--- config.mk ---
export PLATFORM = ihp-sg13g2
export DESIGN_NAME = ln_cu
export DESIGN_NICKNAME = d
export VERILOG_FILES = /design/src/rtl/ln_cu.sv
export SDC_FILE = /design/constraint.sdc
export NUM_CORES = 1
export LEC_CHECK = 0
export ABC_AREA = 1
export ABC_CLOCK_PERIOD_IN_PS = 1250
export BUFFER_PORTS_ARGS = -buffer_cell sg13g2_buf_4
export CAP_MARGIN = 20
export CORE_MARGIN = 25
export CORE_UTILIZATION = 50
export CTS_BUF_LIST = sg13g2_buf_4 sg13g2_buf_8
export CTS_CLUSTER_DIAMETER = 150
export CTS_CLUSTER_SIZE = 4
export DETAILED_ROUTE_END_ITERATION = 12
export GPL_ROUTABILITY_DRIVEN = 0
export HOLD_SLACK_MARGIN = 0.08
export PLACE_DENSITY = 0.85
export SYNTH_ARGS = -nofsm -noshare
export SYNTH_HDL_FRONTEND = slang
export SYNTH_SLANG_ARGS = --single-unit
--- constraint.sdc ---
create_clock -name clk -period 1.25 [get_ports clk]
set_input_delay 0.0625 -clock clk [delete_from_list [all_inputs] [get_ports clk]]
set_output_delay 0.0625 -clock clk [all_outputs]
set_load 0.005 [all_outputs]
--- src/rtl/ln_cu.sv ---
`default_nettype none
// ============================================================================
//  Module      : ln_cu
//  Description : Control unit for the single-precision ln(1+x) accelerator.
//                Latches the operand, range-checks it, and sequences a Horner
//                evaluation of ln(1+x) over an external FP multiplier, FP
//                adder and accumulator. Handshake: start / done / ack.
//  Revision    : 1.0 - initial release
// ============================================================================
module ln_cu #(
    parameter int N_TERMS = 8,
    parameter int MUL_LAT = 1
) (
    input  logic        clk,
    input  logic        res,
    input  logic [31:0] num,
    input  logic        start,
    input  logic        ack,
    output logic [31:0] x,
    output logic [31:0] cf,
    output logic        m0,
    output logic        ld_acc,
    output logic        resM,
    output logic        resA,
    output logic        busy,
    output logic        done,
    output logic        err
);

    // Elaboration-time parameter guards
    if (N_TERMS < 2 || N_TERMS > 8) begin : g_bad_n_terms
        $error("ln_cu: N_TERMS must be in 2..8");
    end
    if (MUL_LAT < 1 || MUL_LAT > 4) begin : g_bad_mul_lat
        $error("ln_cu: MUL_LAT must be in 1..4");
    end

    typedef enum logic [2:0] {
        S_IDLE = 3'd0,
        S_LOAD = 3'd1,
        S_SEED = 3'd2,
        S_MUL  = 3'd3,
        S_ADD  = 3'd4,
        S_DONE = 3'd5,
        S_ERR  = 3'd6
    } state_t;

    localparam logic [3:0] C_NTERMS  = 4'(N_TERMS);
    localparam logic [2:0] C_K_START = 3'(N_TERMS - 1);
    localparam logic [1:0] C_MUL_END = 2'(MUL_LAT - 1);

    state_t      state;
    logic [2:0]  k;      // current Horner coefficient index
    logic [1:0]  cnt;    // cycles spent in MUL so far

    // Series coefficients c_k = (-1)^(k+1)/k; index 0 is the final "+0" pass
    function automatic logic [31:0] coef(input logic [3:0] idx);
        logic [31:0] c;
        case (idx)
            4'd1:    c = 32'h3F800000;
            4'd2:    c = 32'hBF000000;
            4'd3:    c = 32'h3EAAAAAB;
            4'd4:    c = 32'hBE800000;
            4'd5:    c = 32'h3E4CCCCD;
            4'd6:    c = 32'hBE2AAAAB;
            4'd7:    c = 32'h3E124925;
            4'd8:    c = 32'hBE000000;
            default: c = 32'h00000000;
        endcase
        return c;
    endfunction

    // Sequencer: state and all outputs are registered together
    always_ff @(posedge clk) begin
        if (!res) begin
            state  <= S_IDLE;
            k      <= 3'd0;
            cnt    <= 2'd0;
            x      <= 32'h0;
            cf     <= 32'h0;
            m0     <= 1'b0;
            ld_acc <= 1'b0;
            resM   <= 1'b1;
            resA   <= 1'b1;
            busy   <= 1'b0;
            done   <= 1'b0;
            err    <= 1'b0;
        end else begin
            case (state)
                S_IDLE: begin
                    ld_acc <= 1'b0;
                    m0     <= 1'b0;
                    if (start) begin
                        // Datapath clears are issued for the LOAD cycle only
                        x     <= num;
                        busy  <= 1'b1;
                        resM  <= 1'b1;
                        resA  <= 1'b1;
                        state <= S_LOAD;
                    end else begin
                        resM <= 1'b0;
                        resA <= 1'b0;
                    end
                end

                S_LOAD: begin
                    resM <= 1'b0;
                    resA <= 1'b0;
                    // |x| < 1 exactly when the biased exponent is below 127
                    if (x[30:23] < 8'd127) begin
                        cf     <= coef(C_NTERMS);
                        m0     <= 1'b0;
                        ld_acc <= 1'b1;
                        state  <= S_SEED;
                    end else begin
                        cf    <= 32'h0;
                        m0    <= 1'b0;
                        busy  <= 1'b0;
                        done  <= 1'b1;
                        err   <= 1'b1;
                        state <= S_ERR;
                    end
                end

                S_SEED: begin
                    // Accumulator now holds c_N; start multiply passes
                    k      <= C_K_START;
                    cnt    <= 2'd0;
                    cf     <= coef({1'b0, C_K_START});
                    m0     <= 1'b1;
                    ld_acc <= 1'b0;
                    state  <= S_MUL;
                end

                S_MUL: begin
                    if (cnt == C_MUL_END) begin
                        ld_acc <= 1'b1;
                        state  <= S_ADD;
                    end else begin
                        cnt <= cnt + 2'd1;
                    end
                end

                S_ADD: begin
                    ld_acc <= 1'b0;
                    if (k != 3'd0) begin
                        k     <= k - 3'd1;
                        cnt   <= 2'd0;
                        cf    <= coef({1'b0, k - 3'd1});
                        state <= S_MUL;
                    end else begin
                        cf    <= 32'h0;
                        m0    <= 1'b0;
                        busy  <= 1'b0;
                        done  <= 1'b1;
                        state <= S_DONE;
                    end
                end

                S_DONE, S_ERR: begin
                    // A start arriving with ack is deliberately dropped
                    if (ack) begin
                        done  <= 1'b0;
                        err   <= 1'b0;
                        state <= S_IDLE;
                    end
                end

                default: begin
                    state <= S_IDLE;
                end
            endcase
        end
    end

endmodule
`default_nettype wire

--- ihp-sg13g2_excerpts/config.mk ---
# From ihp-sg13g2/config.mk (excerpt)
# A value set with ?= is a default, which the design's own settings replace.
export DONT_USE_CELLS += \
sg13g2_lgcp_1 \
sg13g2_sighold \
sg13g2_slgcp_1 \
sg13g2_dfrbp_2
export MIN_ROUTING_LAYER    ?= Metal2
export MAX_ROUTING_LAYER    ?= Metal5
--- ihp-sg13g2_excerpts/tech.lef ---
# From ihp-sg13g2/lef/sg13g2_tech.lef (excerpt)
LAYER Metal2
  TYPE ROUTING ;
  DIRECTION VERTICAL ;
  PITCH 0.48 ;
  WIDTH 0.20 ;
END Metal2
LAYER Metal3
  TYPE ROUTING ;
  DIRECTION HORIZONTAL ;
  PITCH 0.42 ;
  WIDTH 0.20 ;
END Metal3
LAYER Metal4
  TYPE ROUTING ;
  DIRECTION VERTICAL ;
  PITCH 0.48 ;
  WIDTH 0.20 ;
END Metal4
LAYER Metal5
  TYPE ROUTING ;
  DIRECTION HORIZONTAL ;
  PITCH 0.42 ;
  WIDTH 0.20 ;
END Metal5
# From ihp-sg13g2/lef/sg13g2_stdcell.lef (excerpt)
SITE CoreSite
  CLASS CORE ;
  SIZE 0.48 BY 3.78 ;
END CoreSite
--- ihp-sg13g2_excerpts/setRC.tcl ---
# From ihp-sg13g2/setRC.tcl (excerpt)
# kohm/um and pF/um, for estimates until the routed wires are extracted.
set_layer_rc -layer Metal2 -resistance 2.53519E-03 -capacitance 1.69121E-04
set_layer_rc -layer Metal3 -resistance 1.54329E-03 -capacitance 1.82832E-04
set_layer_rc -layer Metal4 -resistance 6.31424E-04 -capacitance 1.66454E-04
set_layer_rc -layer Metal5 -resistance 6.84051E-04 -capacitance 8.57431E-05
set_wire_rc -signal -resistance 2.07259E-03 -capacitance 1.73072E-04
set_wire_rc -clock -resistance 2.48603E-03 -capacitance 1.44812E-04
--- ihp-sg13g2_excerpts/cells.lib ---
/* Excerpt of the cell library that the flow read, with its values unchanged. Cells: for some kinds
   of gate, the type with the most total area after synthesis (run 1). It also covers part of the
   worst setup path after synthesis (run 1). Delay tables are given for some arcs of that path, cut
   to the rows and columns near its slews and loads. The other tables are samples, cut to their
   first index points. Other cells, attributes and tables are omitted. */
/* ihp-sg13g2/lib/sg13g2_stdcell_typ_1p20V_25C.lib */
library (sg13g2_stdcell_typ_1p20V_25C) {
  delay_model : table_lookup;
  capacitive_load_unit (1,pf);
  leakage_power_unit : "1pW";
  time_unit : "1ns";
  voltage_unit : "1V";
  nom_temperature : 25;
  nom_voltage : 1.2;
  operating_conditions (sg13g2_stdcell_typ_1p20V_25C) {
    process : 1;
    temperature : 25;
    voltage : 1.2;
  }
  power_lut_template (POWER_7x7ds1) {
    variable_1 : input_transition_time;
    variable_2 : total_output_net_capacitance;
  }
  lu_table_template (TIMING_DELAY_7x7ds1) {
    variable_1 : input_net_transition;
    variable_2 : total_output_net_capacitance;
  }
  power_lut_template (passive_POWER_7x1ds1) {
    variable_1 : input_transition_time;
  }
  cell (sg13g2_a21oi_1) {
    area : 9.072;
    cell_leakage_power : 114.477;
    pin (Y) {
      direction : "output";
      function : "!((A1*A2)+B1)";
      timing () {
        related_pin : "A1";
        timing_sense : negative_unate;
        timing_type : combinational;
        cell_rise (TIMING_DELAY_7x7ds1) {
          index_1 ("0.0186, 0.0966");
          index_2 ("0.001, 0.0234, 0.039");
          values ( \
            "0.0469102, 0.178703, 0.268736", \
            "0.0726478, 0.211162, 0.301619" \
          );
        }
      }
      internal_power () {
        related_pin : "B1";
        rise_power (POWER_7x7ds1) {
          index_1 ("0.0186, 0.0966, 0.174");
          index_2 ("0.001, 0.0234, 0.039");
          values ( \
            "0.00220478, 0.00264468, 0.0026041", \
            "0.00214634, 0.00240001, 0.00244723", \
            "0.00229774, 0.00232475, 0.00238325" \
          );
        }
      }
    }
    pin (A1) {
      direction : "input";
      capacitance : 0.00301392;
      rise_capacitance : 0.00298592;
      fall_capacitance : 0.00304192;
    }
    pin (A2) {
      direction : "input";
      capacitance : 0.00304949;
      rise_capacitance : 0.00309582;
      fall_capacitance : 0.00300316;
    }
    pin (B1) {
      direction : "input";
      capacitance : 0.00287829;
      rise_capacitance : 0.0029488;
      fall_capacitance : 0.00280779;
    }
  }
  cell (sg13g2_dfrbpq_1) {
    area : 48.9888;
    cell_leakage_power : 510.516;
    pin (Q) {
      direction : "output";
      function : "IQ";
      timing () {
        related_pin : "CLK";
        timing_sense : non_unate;
        timing_type : rising_edge;
        cell_rise (TIMING_DELAY_7x7ds1) {
          index_1 ("0.0186, 0.0966, 0.174");
          index_2 ("0.001, 0.0234");
          values ( \
            "0.156312, 0.221556", \
            "0.193883, 0.259702", \
            "0.219552, 0.28525" \
          );
        }
      }
    }
    pin (CLK) {
      direction : "input";
      capacitance : 0.00276968;
      rise_capacitance : 0.00296935;
      fall_capacitance : 0.00253673;
      internal_power () {
        rise_power (passive_POWER_7x1ds1) {
          index_1 ("0.0186, 0.0966, 0.174");
          values ( \
            "0.0110468, 0.0106605, 0.0106869" \
          );
        }
      }
    }
    pin (D) {
      direction : "input";
      capacitance : 0.00141962;
      rise_capacitance : 0.00140953;
      fall_capacitance : 0.00142972;
    }
    pin (RESET_B) {
      direction : "input";
      capacitance : 0.00508666;
      rise_capacitance : 0.00509659;
      fall_capacitance : 0.00507838;
    }
    ff (IQ,IQN) {
      clear : "RESET_B'";
      clocked_on : "CLK";
      next_state : "D";
    }
  }
  cell (sg13g2_inv_1) {
    area : 5.4432;
    cell_leakage_power : 63.0032;
    pin (Y) {
      direction : "output";
      function : "!(A)";
      timing () {
        related_pin : "A";
        timing_sense : negative_unate;
        timing_type : combinational;
        cell_rise (TIMING_DELAY_7x7ds1) {
          index_1 ("0.0186, 0.0966");
          index_2 ("0.001, 0.0234, 0.039");
          values ( \
            "0.0205647, 0.0848969, 0.128137", \
            "0.0398334, 0.127379, 0.172342" \
          );
        }
      }
    }
    pin (A) {
      direction : "input";
      capacitance : 0.00286745;
      rise_capacitance : 0.0029192;
      fall_capacitance : 0.00281571;
    }
  }
  cell (sg13g2_nand2_1) {
    area : 7.2576;
    pin (Y) {
      direction : "output";
      function : "!(A*B)";
      timing () {
        related_pin : "A";
        timing_sense : negative_unate;
        timing_type : combinational;
        cell_fall (TIMING_DELAY_7x7ds1) {
          index_1 ("0.0186, 0.0966, 0.174");
          index_2 ("0.001, 0.0234, 0.039");
          values ( \
            "0.0301493, 0.124142, 0.187883", \
            "0.0529312, 0.165599, 0.230177", \
            "0.0657727, 0.201198, 0.27019" \
          );
        }
      }
      timing () {
        related_pin : "B";
        timing_sense : negative_unate;
        timing_type : combinational;
        cell_fall (TIMING_DELAY_7x7ds1) {
          index_1 ("0.0186, 0.0966");
          index_2 ("0.001, 0.0234, 0.039");
          values ( \
            "0.0350609, 0.128175, 0.191859", \
            "0.0596944, 0.16506, 0.229528" \
          );
        }
      }
    }
    pin (A) {
      direction : "input";
      capacitance : 0.00288593;
      rise_capacitance : 0.00292764;
      fall_capacitance : 0.00284422;
    }
    pin (B) {
      direction : "input";
      capacitance : 0.00297812;
      rise_capacitance : 0.00309603;
      fall_capacitance : 0.0028602;
    }
  }
  cell (sg13g2_nand2b_1) {
    area : 9.072;
    pin (Y) {
      direction : "output";
      function : "!(!A_N*B)";
      timing () {
        related_pin : "B";
        timing_sense : negative_unate;
        timing_type : combinational;
        cell_rise (TIMING_DELAY_7x7ds1) {
          index_1 ("0.0186, 0.0966");
          index_2 ("0.001, 0.0234");
          values ( \
            "0.0261567, 0.0904872", \
            "0.0523392, 0.133828" \
          );
        }
      }
    }
    pin (A_N) {
      direction : "input";
      capacitance : 0.00224218;
      rise_capacitance : 0.0022721;
      fall_capacitance : 0.00221226;
    }
    pin (B) {
      direction : "input";
      capacitance : 0.00302537;
      rise_capacitance : 0.00314371;
      fall_capacitance : 0.00290704;
    }
  }
  cell (sg13g2_nor2_1) {
    area : 7.2576;
    pin (Y) {
      direction : "output";
      function : "!(A+B)";
      timing () {
        related_pin : "B";
        timing_sense : negative_unate;
        timing_type : combinational;
        cell_fall (TIMING_DELAY_7x7ds1) {
          index_1 ("0.0186, 0.0966");
          index_2 ("0.001, 0.0234");
          values ( \
            "0.0219387, 0.0737406", \
            "0.0431965, 0.119781" \
          );
        }
      }
    }
    pin (A) {
      direction : "input";
      capacitance : 0.00304068;
      rise_capacitance : 0.00301218;
      fall_capacitance : 0.00306918;
    }
    pin (B) {
      direction : "input";
      capacitance : 0.00291906;
      rise_capacitance : 0.00299277;
      fall_capacitance : 0.00284534;
    }
  }
  cell (sg13g2_o21ai_1) {
    area : 9.072;
    cell_leakage_power : 126.64;
    pin (Y) {
      direction : "output";
      function : "!((A1+A2)*B1)";
    }
    pin (A1) {
      direction : "input";
      capacitance : 0.00337155;
      rise_capacitance : 0.00346418;
      fall_capacitance : 0.00327892;
    }
    pin (A2) {
      direction : "input";
      capacitance : 0.0033406;
      rise_capacitance : 0.00352754;
      fall_capacitance : 0.00315366;
    }
    pin (B1) {
      direction : "input";
      capacitance : 0.00320963;
      rise_capacitance : 0.00329962;
      fall_capacitance : 0.00311964;
    }
  }
}
After elaboration in Yosys (flattened, before gate mapping)

Index checks and enable logic that the tools add are counted.

Register bits: 78
Input port bits: 36
Output and inout bits: 71
Logic and storage cells: 89

Add/sub/neg operators: 2
Order comparisons: 1
Equal/unequal tests: 21
Multiplexer cells: 30
Reduce and logical (&&, ||, !) cells: 24

Operator list:

| cell                                                        | number |
|---|---|
| one-hot mux 32 bit (7 select lines)                         | 1 |
| one-hot mux 32 bit (3 select lines)                         | 1 |
| 2-to-1 mux 32 bit                                           | 2 |
| == test 3 bit (second input constant)                       | 7 |
| nonzero test 3 bit                                          | 7 |
| 2-to-1 mux 3 bit                                            | 6 |
| one-hot mux 3 bit (6 select lines)                          | 1 |
| != test 2 bit (second input constant)                       | 8 |
| == test 3 x 2 -> 1 bit (second input constant)              | 4 |
| one-hot mux 1 bit (3 select lines)                          | 4 |
| AND reduction 3 bit                                         | 4 |
| 2-to-1 mux 1 bit                                            | 9 |
| less-than comparator 8 x 7 -> 1 bit (second input constant) | 1 |
| AND reduction 4 bit                                         | 2 |
| == test 3 x 1 -> 1 bit (second input constant)              | 2 |
| one-hot mux 2 bit (3 select lines)                          | 1 |
| one-hot mux 3 bit (2 select lines)                          | 1 |
| AND reduction 2 bit                                         | 3 |
| nonzero test 2 bit                                          | 3 |
| 2-to-1 mux 2 bit                                            | 2 |
| one-hot mux 1 bit (2 select lines)                          | 2 |
| OR reduction 2 bit                                          | 2 |
| logical NOT 3 bit                                           | 1 |
| OR reduction 3 bit                                          | 1 |
| 3 further kinds                                             | 3 |

Depth between registers and ports, before layout

Gate-level depths: netlist (run 1).

Depth after elaboration: 5
Depth in mapped cells: 9
Mapped depth without buffers: 9

Worst setup path after synthesis (run 1)

OpenSTA, ideal clock, no wires.

Path type: register to register
From: register state[1]
To: register state[1]
Setup time: 0.126 ns
Data arrival time: 0.767 ns
Required time: 1.124 ns
Setup slack: 0.356 ns
Cell stages (with the launch flop): 9
Buffers on the path: 0
Period minus slack after synthesis: 0.894 ns
Path through: dfrbpq_1 nand2_1 nor2_1 nand2_1 inv_1 nor2_1 nand2b_1 nand2_1 a21oi_1

Longest elaborated chain between the ends: 4
Elaborated cells on any way between the ends: 13
Classes of those cells: eq/ne (9); mux (1); reduce/logical (3)

RTL lines:

| element                       | RTL line | text |
|---|---|---|
| from (decl)                   | 52       | `state_t state;` |
| from (signal assigned)        | 76       | `state <= S_IDLE;` |
| from (signal assigned)        | 99       | `state <= S_LOAD;` |
| from (signal assigned)        | 114      | `state <= S_SEED;` |
| == test 3 bit                 | 89       | `case (state)` |
| OR reduction 2 bit            | 89       |  |
| != test 2 bit (no line)       | --       |  |
| AND reduction 3 bit (no line) | --       |  |

Parallel ways exist; a longest one is shown, timed or not.
A chain may end at the register's enable or synchronous reset.

Worst setup path after layout (run 1)

From: register state[2]
To: register x[0]

Longest elaborated chain between the ends: 2

RTL lines:

| element                       | RTL line | text |
|---|---|---|
| logical NOT 3 bit             | 89       |  |
| AND reduction 2 bit (no line) | --       |  |
| to (signal assigned)          | 95       | `x <= num;` |
| to (decl)                     | 19       | `output logic [31:0] x,` |

No other way between the ends.

Cells and area after synthesis (run 1), for the excerpt's cell types

Instances and area:

| cell type                     | number | area (um^2) |
|---|---|---|
| dfrbpq_1                      | 57     | 2792.4 |
| a21oi_1                       | 54     | 489.9 |
| o21ai_1                       | 38     | 344.7 |
| inv_1                         | 49     | 266.7 |
| nand2_1                       | 33     | 239.5 |
| nor2_1                        | 27     | 196.0 |
| nand2b_1                      | 3      | 27.2 |
| types not in the excerpt (17) | 68     | 613.2 |
| total                         | 329    | 4969.6 |

Slew, load and delay along the worst setup path after synthesis (run 1)

OpenSTA, ideal clock, no wires.

Path type: register to register
Clock arrival at the launching flip-flop: 0.0000 ns

Arcs:

| cell type | timing arc | transitions  | slew at the input (ns) | load (pF) | cell delay (ns) |
|---|---|---|---|---|---|
| dfrbpq_1  | CLK to Q   | rise to rise | 0.0000                 | 0.0206    | 0.2044 |
| nand2_1   | B to Y     | rise to fall | 0.0924                 | 0.0086    | 0.0938 |
| nor2_1    | B to Y     | fall to rise | 0.0715                 | 0.0090    | 0.1015 |
| nand2_1   | A to Y     | rise to fall | 0.0997                 | 0.0111    | 0.1047 |
| inv_1     | A to Y     | fall to rise | 0.0855                 | 0.0030    | 0.0446 |
| nor2_1    | B to Y     | rise to fall | 0.0343                 | 0.0058    | 0.0383 |
| nand2b_1  | B to Y     | fall to rise | 0.0482                 | 0.0119    | 0.0704 |
| nand2_1   | A to Y     | rise to fall | 0.0667                 | 0.0030    | 0.0538 |
| a21oi_1   | A1 to Y    | fall to rise | 0.0390                 | 0.0014    | 0.0561 |

Data arrival time: 0.7675 ns
Required time: 1.1237 ns
Setup slack: 0.3562 ns

==> results of run 1 <==
[synthesized netlist by cell type (2+ instances only)]
master,instances,area (um2)
buf_1,29,210.5
buf_2,4,36.29
nor2_1,27,196.0
dfrbpq_1,57,2792
nor3_1,9,81.65
nand2_2,2,21.77
inv_1,49,266.7
nor2_2,4,43.55
nand2_1,33,239.5
nand3_1,5,45.36
a21oi_1,54,489.9
o21ai_1,38,344.7
nor2b_1,4,36.29
buf_4,2,29.03
nand2b_1,3,27.22
[path summary, 6_finish.rpt]
check	start	to	slack, ns	cells past startpoint
worst min-delay path	start	x[13]$_SDFFE_PN0P_	0.09	4
worst max register to register	state[2]$_SDFFE_PN0P_	x[0]$_SDFFE_PN0P_	0.10	6
worst max-delay path	state[2]$_SDFFE_PN0P_	x[0]$_SDFFE_PN0P_	0.10	6
worst min register to register	x[13]$_SDFFE_PN0P_	x[13]$_SDFFE_PN0P_	0.30	2
[critical path, delay by kind of cell, from the launching register on]
family                 cells  cell delay (ns)
DFF                        1             0.25
buffers and inverters      2             0.35
AOI/OAI and AO/OA          2             0.21
and+or+nand+nor            2             0.21
[metal layers]
layer / routed length [um] / part of all wire [%] / global-route usage (%) / vias to the layer above
Metal1: - / - / - / 1423
Metal2: 7745 / 55 / 23.75 / 1292
Metal3: 5697 / 40 / 12.51 / 110
Metal4: 730 / 5.1 / 0.2496 / 2
Metal5: 14 / 0.099 / 0 / -
[registers in the layout, indices dropped and copies added, names as in the netlist]
register / count
state: 3
busy: 1
done: 1
x: 32
k: 3
ld_acc: 1
err: 1
cnt: 2
m0: 1
resA: 1
cf: 11
[metrics by stage]
step           setup WS, ns  util (%)  cells  power (uW)  area, um2
5_1_grt            0.007792     82.85    536        7573       7742
6_report             0.1049     82.85    536        7193       7742
2_1_floorplan        0.3562         -    388        4480       5398
4_1_cts              0.1347     82.84    536        7122       7740
3_5_place_dp         0.1475     72.29    478        5508       6755
3_3_place_gp         0.2083     72.29    478        5434       6755
[report_power, final]
| group | internal (uW) | total, uW | switching (uW) |
|---|---|---|---|
| Sequential | 3240 | 3550 | 307 |
| Combinational | 1030 | 2110 | 1080 |
| Clock | 978 | 1540 | 558 |
[what timing repair did]
item                                   in CTS  in global routing
gates resized for setup                     0                  1
setup endpoints to repair                   0                  1
endpoints found under the hold margin      37                  0
setup buffers                               0                  0
hold buffers                               34                  0
[layout make-up]
cell class / count / area share [%]
multi-input combinational: 185 / 20.62
clock buffer: 17 / 5.062
clock inverter: 7 / 0.4921
sequential: 57 / 36.07
timing repair buffer: 160 / 28.59
inverter: 49 / 3.445
tie: 61 / 5.718
[kinds of logic (layout without fill, tap and decap cells)]
logic type      count (synthesis)  count (layout)  synth area share (%)
buf+inv                        85             233                 11.39
flops                          57              57                 56.19
compound gates                 94              94                 17.27
other cells                     2              61                0.2921
simple gates                   91              91                 14.86
==> metrics.md, run 1 <==
| Metric | Value |
|---|---|
| Peak supply drop | 11.56 mV |
| CP Capture Type | flip-flop |
| Min cycle time layout | 1.145 ns |
| Hpwl dp | about 9.4 mm |
| Worst hold slack | between 0.09 and 0.1 ns |
| H-tree levels | 4 |
| Tapcells | 0 |
| Max-fanout violation count | 1 |
| Worst-skew pair later-pin latency | 0.32 ns |
| CTS root buf | buf_4 |
| Die height | roughly 150 um |
| PortBufs | between 100 and 150 |
| DR vias | 2,827 |
| Fmax | about 870 MHz |
| Critical-path top delay cell | dfrbpq_1 |
| Via density | 5.274 |
| Failing checks | max-fanout violations |
| Synth cell types | 24 |
| Commonest non-fill, non-tap cell in the layout | buf_4 |
| Share of layout cells above drive strength 1 | about a quarter |
| Avg Cell Area, Syn | between 15 and 20 um2 |
| Num ports | approximately 110 |
| Row cnt | 25 |
| Hold Vio Cnt, Final | 0 |
| # nets final | around 570 |
| Layout area overhead | 55.79% |
| Die Wd | roughly 150 um |
| Most common flop cell mapped by yosys | dfrbpq_1 |
| Worst slew pin tran | ~0.23 ns |
| Crit path kind | reg -> reg |
| Gr usage total | between 8 and 9% |
| TritonCTS Buffers | 17 |
| DRT Pass-1 Iters | 4 |
| Fillers | between 300 and 400 |
| Synthesized instance count | between 300 and 400 |
| Initial Util | 53.18% |
| Mapped Area | roughly 5000 um2 |
| Avg WL per Cell | 26.47 um |
| Final setup fails | 0 |
| Worst min-delay path category | in -> reg |
| Gr ovfl total | 0 |
| WP data required | 1.45 ns |
| Die area | roughly 22,000 um2 |
| RSZ-0062 raised after global routing | no |
| Clock sink total | 57 |
| Seq cells post-synth | 57 |
| CP startpoint kind | flip-flop |
| Sequential cell area | 2792 um2 |
| CTS tree | done |
| Core Region | between 9000 and 10,000 um2 |
| 1st-iter DRT viols | 253 |
| Multi-input logic area | around 1600 um2 |
| ANT cells | 0 |
| Setup_tns | 0 ns |
| Pin count of the biggest net entering global routing | 17 |
| Clk_skew | roughly 0.0051 ns |
| Leading cell types in the layout, fill and taps excluded | buf_4, dfrbpq_1, tiehi |
| Max transition margin | between 90 and 100% |
| Crit path arrival time | approximately 1.3 ns |
| Cell mode on critical path | buf_1 |
| Final cycle utilization of the critical path | between 90% and 100% |
| Max_cap viols | 0 |
| Routed Antenna Nets | 0 |
| Max stage delay on crit path | approximately 0.25 ns |
| Proportion of synthesized chip area in sequential cells | approximately 56% |
| Pleak | around 0.18 uW |
| Initial antenna violation count | 0 |
| Critical-path cell list | nor2_2 > nand3_1 > buf_1 > buf_1 > o21ai_1 > a21oi_1 |
| DRC Markers | 0 |
| Clock buffer depth | 2 |
| Vias in the first global route | approximately 2.9k |
| CTS clk-pin slew, worst paths | roughly 0.03 ns |
| Run status | finished, violations left |
| CP Max Fanout | 8 |
| Final Max Slew Viols | 0 |
| Yosys warns | 1 |
| Pwr Density | between 900 and 1000 nW/um2 |
| Drt total wl | approximately 14 mm |
| First-pass GRT wire length | roughly 21 mm |
(Power assumes the default switching activity.)
==> run 2, diff against run 1 <==
ABC_AREA = not set   (was 1)
PLACE_DENSITY = 0.84   (was 0.85)
==> run 2 against run 1 <==
Net effect: the run still ends with max-fanout violations unresolved; worst hold slack better by 0.21 ns; count of clock-buffer cells in the layout did not move; fmax is 1.4% higher; via count fell by 9.6%; clock skew is essentially flat; non-clock buffer count up 10; critical endpoint is now state[2]$_SDFFE_PN0P_; largest power group unchanged.
==> metrics.md, run 2 <==
| Metric | Value |
|---|---|
| Final Max Slew Viols | 0 |
| Via density | around 5 |
| Post-synth top cells | dfrbpq_1, and2_1, buf_1 |
| Initial Util | a little over half |
| Max FFs per register | 32 |
| Drt total wl | 12.80 mm |
| Core Region | 10,000 um2 |
| CP bufs+invs | 2 |
| Layout area overhead | 52.66% |
| Gr ovfl total | 0 |
| Final Total Pwr | 5243 uW |
| Synth cell types | 27 |
| Gr usage total | 7.683% |
| Most common flop cell mapped by yosys | dfrbpq_1 |
| CP Max Fanout | 6 |
| Reg-to-Reg End | state[2]$_SDFFE_PN0P_ |
| Pin count of the biggest net entering global routing | 17 |
| Delay-heaviest family, CP | compound AO/OA/AOI/OAI gates |
| Yosys warns | 1 |
| Critical-path top delay cell | dfrbpq_1 |
| CP Capture Type | flip-flop |
| Synth top area share | a little over half |
| Cell mode on critical path | buf_1 |
| Worst-skew pair later-pin latency | around 0.32 ns |
| Min cycle time layout | 1.130 ns |
| Switching Share | about a fifth |
| Setup_tns | 0 ns |
| Max transition margin | approximately nine tenths |
| Most area-hungry cell type in the Yosys netlist | dfrbpq_1 |
| Initial antenna violation count | 0 |
| Register with the most flip-flops | x |
| Clk_skew | 0.004697 ns |
| Die height | about 150 um |
| Die area | between 20,000 and 25,000 um2 |
| Final cycle utilization of the critical path | approximately 90% |
| Top Registers | x: 32 flops, cf: 11 flops |
| Max stage delay on crit path | ~0.25 ns |
| Dominant cells by area after synthesis | dfrbpq_1, mux2_1, and2_1 |
| Final setup fails | 0 |
| Hold Vio Cnt, Final | 0 |
| CTS clk-pin slew, worst paths | around 0.03 ns |
| Top-count cell post-synth | dfrbpq_1 |
| ANT cells | 0 |
| Comb pwr share | 18.4% |
| Clock buffer depth | 2 |
| DP Worst Slack | 0.1389 ns |
| Leading cell types in the layout, fill and taps excluded | buf_4, dfrbpq_1, tiehi |
| Peak supply drop | around 8.7 mV |
| Die Wd | about 150 um |
| Run status | finished, violations left |
| Vias in the first global route | around 2.7k |
| First-pass GRT wire length | a little under 20 mm |
| R2R cell count | 6 |
| Failing checks | max-fanout violations |
| Final worst slack | about 0.12 ns |
| DR vias | roughly 2.6k |
| Synthesized instance count | about 290 |
| DRT Pass-1 Iters | 4 |
| Mapped Area | 5247 um2 |
| Switching pwr | about 1000 uW |
| Pwr Density | roughly 650 nW/um2 |
| Avg WL per Cell | roughly 25 um |
| Commonest non-fill, non-tap cell in the layout | buf_4 |
| Crit path from | state[2]$_SDFFE_PN0P_ |
| Worst slew pin tran | approximately 0.20 ns |
| Seq cells post-synth | 57 |
| Crit path arrival time | between 1 and 1.5 ns |
| Tapcells | 0 |
| CTS tree | done |
| DRC Markers | 0 |
| Worst hold slack | 0.3036 ns |
| # nets final | 535 |
| Register share of total power | 52.8% |
| Register-to-register setup slack | 0.12 ns |
| RSZ-0062 raised after global routing | no |
| H-tree levels | 4 |
| Worst min-delay path category | reg -> reg |
| Gates resized, CTS repair | 0 |
| Pint | roughly 4200 uW |
| PortBufs | 102 |
| Clk pwr share | 28.8% |
| Max-fanout violation count | 1 |
| CP startpoint kind | flip-flop |
| Hpwl dp | 9.775 mm |
| WP depth | 6 |
| Crit path kind | reg -> reg |
| Clock sink total | 57 |
| Fmax | 885.1 MHz |
| WP data required | about 1.4 ns |
| Avg Cell Area, Syn | around 18 um2 |
| Reg2reg start | state[2]$_SDFFE_PN0P_ |
| Proportion of synthesized chip area in sequential cells | a little over half |
| CP endpoint | state[2]$_SDFFE_PN0P_ |
| Num ports | between 100 and 150 |
| 1st-iter DRT viols | around 200 |
| Pleak | 0.2031 uW |
| Max_cap viols | 0 |
| TritonCTS Buffers | 17 |
| CTS root buf | buf_4 |
| Row cnt | 26 |
| Share of layout cells above drive strength 1 | between 20% and 30% |
| Critical-path cell list | buf_1 > buf_1 > nand2b_1 > o21ai_1 > a22oi_1 > a221oi_1 |
| Routed Antenna Nets | 0 |
-- run 2: power groups by stage --
stage	combinational (uW)	clock [uW]	sequential, uW
final	964	1510	2770
after global routing	1050	1630	2790
after CTS	959	1520	2770
after detailed placement	883	0	2790
after global placement	861	0	2780
after floorplan	553	0	2760
-- run 2: worst min-delay path, cell delays in order, from the launching register on --
cell	delay, ns
dfrbpq_1	0.18
nand2_1	0.03
a21oi_1	0.05
-- run 2: worst min-delay path by stage --
stage | startpoint | end | slack [ns] | cells past startpoint
CTS | err$_SDFFE_PN0P_ | err$_SDFFE_PN0P_ | 0.30 | 2
detailed placement | err$_SDFFE_PN0P_ | err$_SDFFE_PN0P_ | 0.29 | 2
finish | err$_SDFFE_PN0P_ | err$_SDFFE_PN0P_ | 0.30 | 2
global placement | err$_SDFFE_PN0P_ | err$_SDFFE_PN0P_ | 0.29 | 2
floorplan | res | cnt[0]$_SDFFE_PN0P_ | 0.22 | 2
global route | err$_SDFFE_PN0P_ | err$_SDFFE_PN0P_ | 0.32 | 2
-- run 2: per-stage QoR --
| step | instance area (um2) | utilization, % | cells |
|---|---|---|---|
| after global placement | 7009 | 70.08 | 445 |
| final | 8011 | 80.10 | 504 |
| after floorplan | 5675 | - | 352 |
| after CTS | 8011 | 80.10 | 504 |
| after detailed placement | 7009 | 70.08 | 445 |
| after global routing | 8011 | 80.10 | 504 |
-- run 2: final cells by class --
type	count	area, um2
clock buffer	17	391.9
sequential	57	2792
fill	372	1990
tie	61	442.7
timing repair buffer	170	2293
multi-input combinational	183	2003
clock inverter	7	38.10
inverter	9	48.99
-- run 2: logic make-up (layout without fill, tap and decap cells) --
family	count (synthesis)	count (layout)	share of synthesized area (%)
multiplexers	33	33	11.41
flip-flops	57	57	53.22
XOR/XNOR	1	1	0.2766
other	2	61	0.2766
AND/OR/NAND/NOR	93	93	15.80
AO/OA/AOI/OAI	56	56	10.68
buffers and inverters	51	203	8.334
-- run 2: timing repair --
item,4_1_cts,5_1_grt
setup buffers,0,0
hold buffers,35,0
endpoints found under the hold margin,39,0
-- run 2: per-layer routing --
layer   part of all wire (%)  vias up  wire length [um]  GRT usage, %
Metal1                     -     1379                 -             -
Metal2                    57     1109              7352         21.01
Metal3                    40       65              5063         10.81
Metal4                   2.8        2               357       0.09612
Metal5                  0.17        -                22             0
==> run 3, diff against run 2 <==
BUFFER_PORTS_ARGS = not set   (was -buffer_cell sg13g2_buf_4)
DONT_BUFFER_PORTS = 1   (was not set)
MAX_ROUTING_LAYER = Metal4   (was not set)
PLACE_DENSITY = 0.72   (was 0.84)
==> run 3 against run 2 <==
Net effect: the flow still finishes with violations (max-fanout violations); fmax decreased by 4.5%; critical path type unchanged; critical path depth decreased by 1; via count decreased by 13%; clock power about the same; sequential power about the same; sequential share of layout area rose by 7.7 points; global-route usage rose by 1.5 points; register-to-register slack lost 0.05 ns.
==> metrics.md, run 3 (synthesis results as in run 2) <==
| Metric | Value |
|---|---|
| Run status | finished, violations left |
| Failing checks | max-fanout violations |
| Pwr Density | 758.9 nW/um2 |
| Crit path arrival time | approximately 1.4 ns |
| Max-fanout violation count | 1 |
| Max FFs per register | 32 |
| Final setup fails | 0 |
| Max_cap viols | 0 |
| CP Max Fanout | 6 |
| Top Registers | x: 32 flops, cf: 11 flops |
| Avg WL per Cell | roughly 28 um |
| Finished Core Util | between 60% and 70% |
| RSZ-0062 raised after global routing | no |
| CTS tree | done |
| Die Wd | 152.4 um |
| H-tree levels | 4 |
| Initial Util | a little over half |
| CTS clk-pin slew, worst paths | 0.03 ns |
| Hpwl dp | around 8 mm |
| Final cycle utilization of the critical path | roughly 95% |
| Worst slew pin tran | around 0.23 ns |
| Crit path kind | reg -> reg |
| Routed Antenna Nets | 0 |
| Clk_skew | ~0.0043 ns |
| Max transition margin | between 90 and 100% |
| Peak supply drop | 7.310 mV |
| DR vias | 2,219 |
| Hold Vio Cnt, Final | 0 |
| Setup_tns | 0 ns |
| Die area | 23,240 um2 |
| Final Max Slew Viols | 0 |
| DRT Pass-1 Iters | 4 |
| Initial antenna violation count | 0 |
| DRC Markers | 0 |
| # Post-CTS Setup Buffers | 0 |
| Via density | 5.548 |
| Num ports | 107 |
| Layout area overhead | 24.97% |
| 1st-iter DRT viols | between 150 and 200 |
| Worst-skew pair later-pin latency | between 0.3 and 0.4 ns |
| Row cnt | 26 |
| CP Capture Type | flip-flop |
| Min cycle time layout | approximately 1.2 ns |
| Drt total wl | roughly 11 mm |
| Fmax | 845.1 MHz |
| WP data required | about 1.5 ns |
| Gr ovfl total | 0 |
| PortBufs | 0 |
| Clock sink total | 57 |
| Gr usage total | 9.218% |
| Worst min-delay path category | in -> reg |
| Leading cell types in the layout, fill and taps excluded | dfrbpq_1, tiehi, dlygate4sd3_1 |
| Share of layout cells above drive strength 1 | under 10% |
| WL Metal3 | around 4.7 mm |
| Fillers | 484 |
| ANT cells | 0 |
| Pleak | between 0.2 and 0.3 uW |
| Clock buffer depth | 2 |
| CP startpoint kind | flip-flop |
| Die height | 152.4 um |
| Wl on Metal2 | just over 6 mm |
| Register with the most flip-flops | x |
| Wire length on Metal4 | 260 um |
| CTS root buf | buf_4 |
| Vias in the first global route | approximately 2.3k |
| First-pass GRT wire length | 16.83 mm |
| Pin count of the biggest net entering global routing | 37 |
| Core Region | ~10,000 um2 |
| TritonCTS Buffers | 17 |
| # nets final | ~430 |
| Tapcells | 0 |
==> run 3: cell count changes in the layout (fill, tap and decap cells not counted), sizes merged <==
cell | before | now
dlygate4sd3 | 35 | 38
buf | 152 | 45
==> run 3: routing by layer <==
metal   up-vias  GRT usage, %  part of all wire, %
Metal3       54         9.978                   43
Metal5        -             -                    0
Metal2      986         17.28                   55
Metal1     1179             -                    -
Metal4        0        0.1730                  2.4
==> run 3: layout make-up <==
cell class | instances | area [um2] | area share (%)
timing repair buffer | 66 | 834.6 | 12.73
tie | 61 | 442.7 | 6.752
clock inverter | 7 | 38.10 | 0.5811
clock buffer | 17 | 391.9 | 5.977
sequential | 57 | 2792 | 42.58
multi-input combinational | 183 | 2009 | 30.63
inverter | 9 | 48.99 | 0.7471
==> run 3: per-stage QoR <==
stage | area, um2 | hold slack, ns | instances | power (uW) | worst slack, ns
CTS | 6506 | 0.1774 | 394 | 4990 | 0.005282
detailed placement | 5456 | 0.1638 | 332 | 3380 | 0.09391
floorplan | 5675 | 0.2209 | 352 | 3310 | 0.2859
global placement | 5456 | 0.1616 | 332 | 3367 | 0.1331
finish | 6557 | 0.1838 | 400 | 4976 | 0.06675
global route | 6557 | 0.1815 | 400 | 5196 | 0.004662
==> run 3: critical path, stage by stage, from the launching register on <==
cell and delay, ns:
dfrbpq_1 0.22, buf_1 0.13, nor2b_2 0.15, o21ai_1 0.08
dlygate4sd3_1 0.39, a21oi_1 0.07
==> run 3: path summary, 6_finish.rpt <==
check                             start                  end  cells after the start  slack (ns)
hold / removal                      res      m0$_SDFFE_PN0P_                      3        0.18
hold reg to reg     cf[20]$_SDFFE_PN0P_  cf[20]$_SDFFE_PN0P_                      2        0.34
setup reg to reg  state[1]$_SDFFE_PN0P_    k[2]$_SDFFE_PN0P_                      5        0.07
setup / recovery  state[1]$_SDFFE_PN0P_    k[2]$_SDFFE_PN0P_                      5        0.07
==> run 3: power by group <==
| part | switching, uW | internal [uW] | total (uW) |
|---|---|---|---|
| Clock | 531 | 979 | 1510 |
| Combinational | 310 | 360 | 670 |
| Sequential | 113 | 2680 | 2800 |
| Total | 954 | 4020 | 4980 |
==> run 3: timing repair <==
item / CTS / global route
hold endpoints to repair: 47 / 0
gates resized for setup: 0 / 3
setup endpoints to repair: 0 / 2
hold buffers: 38 / 0
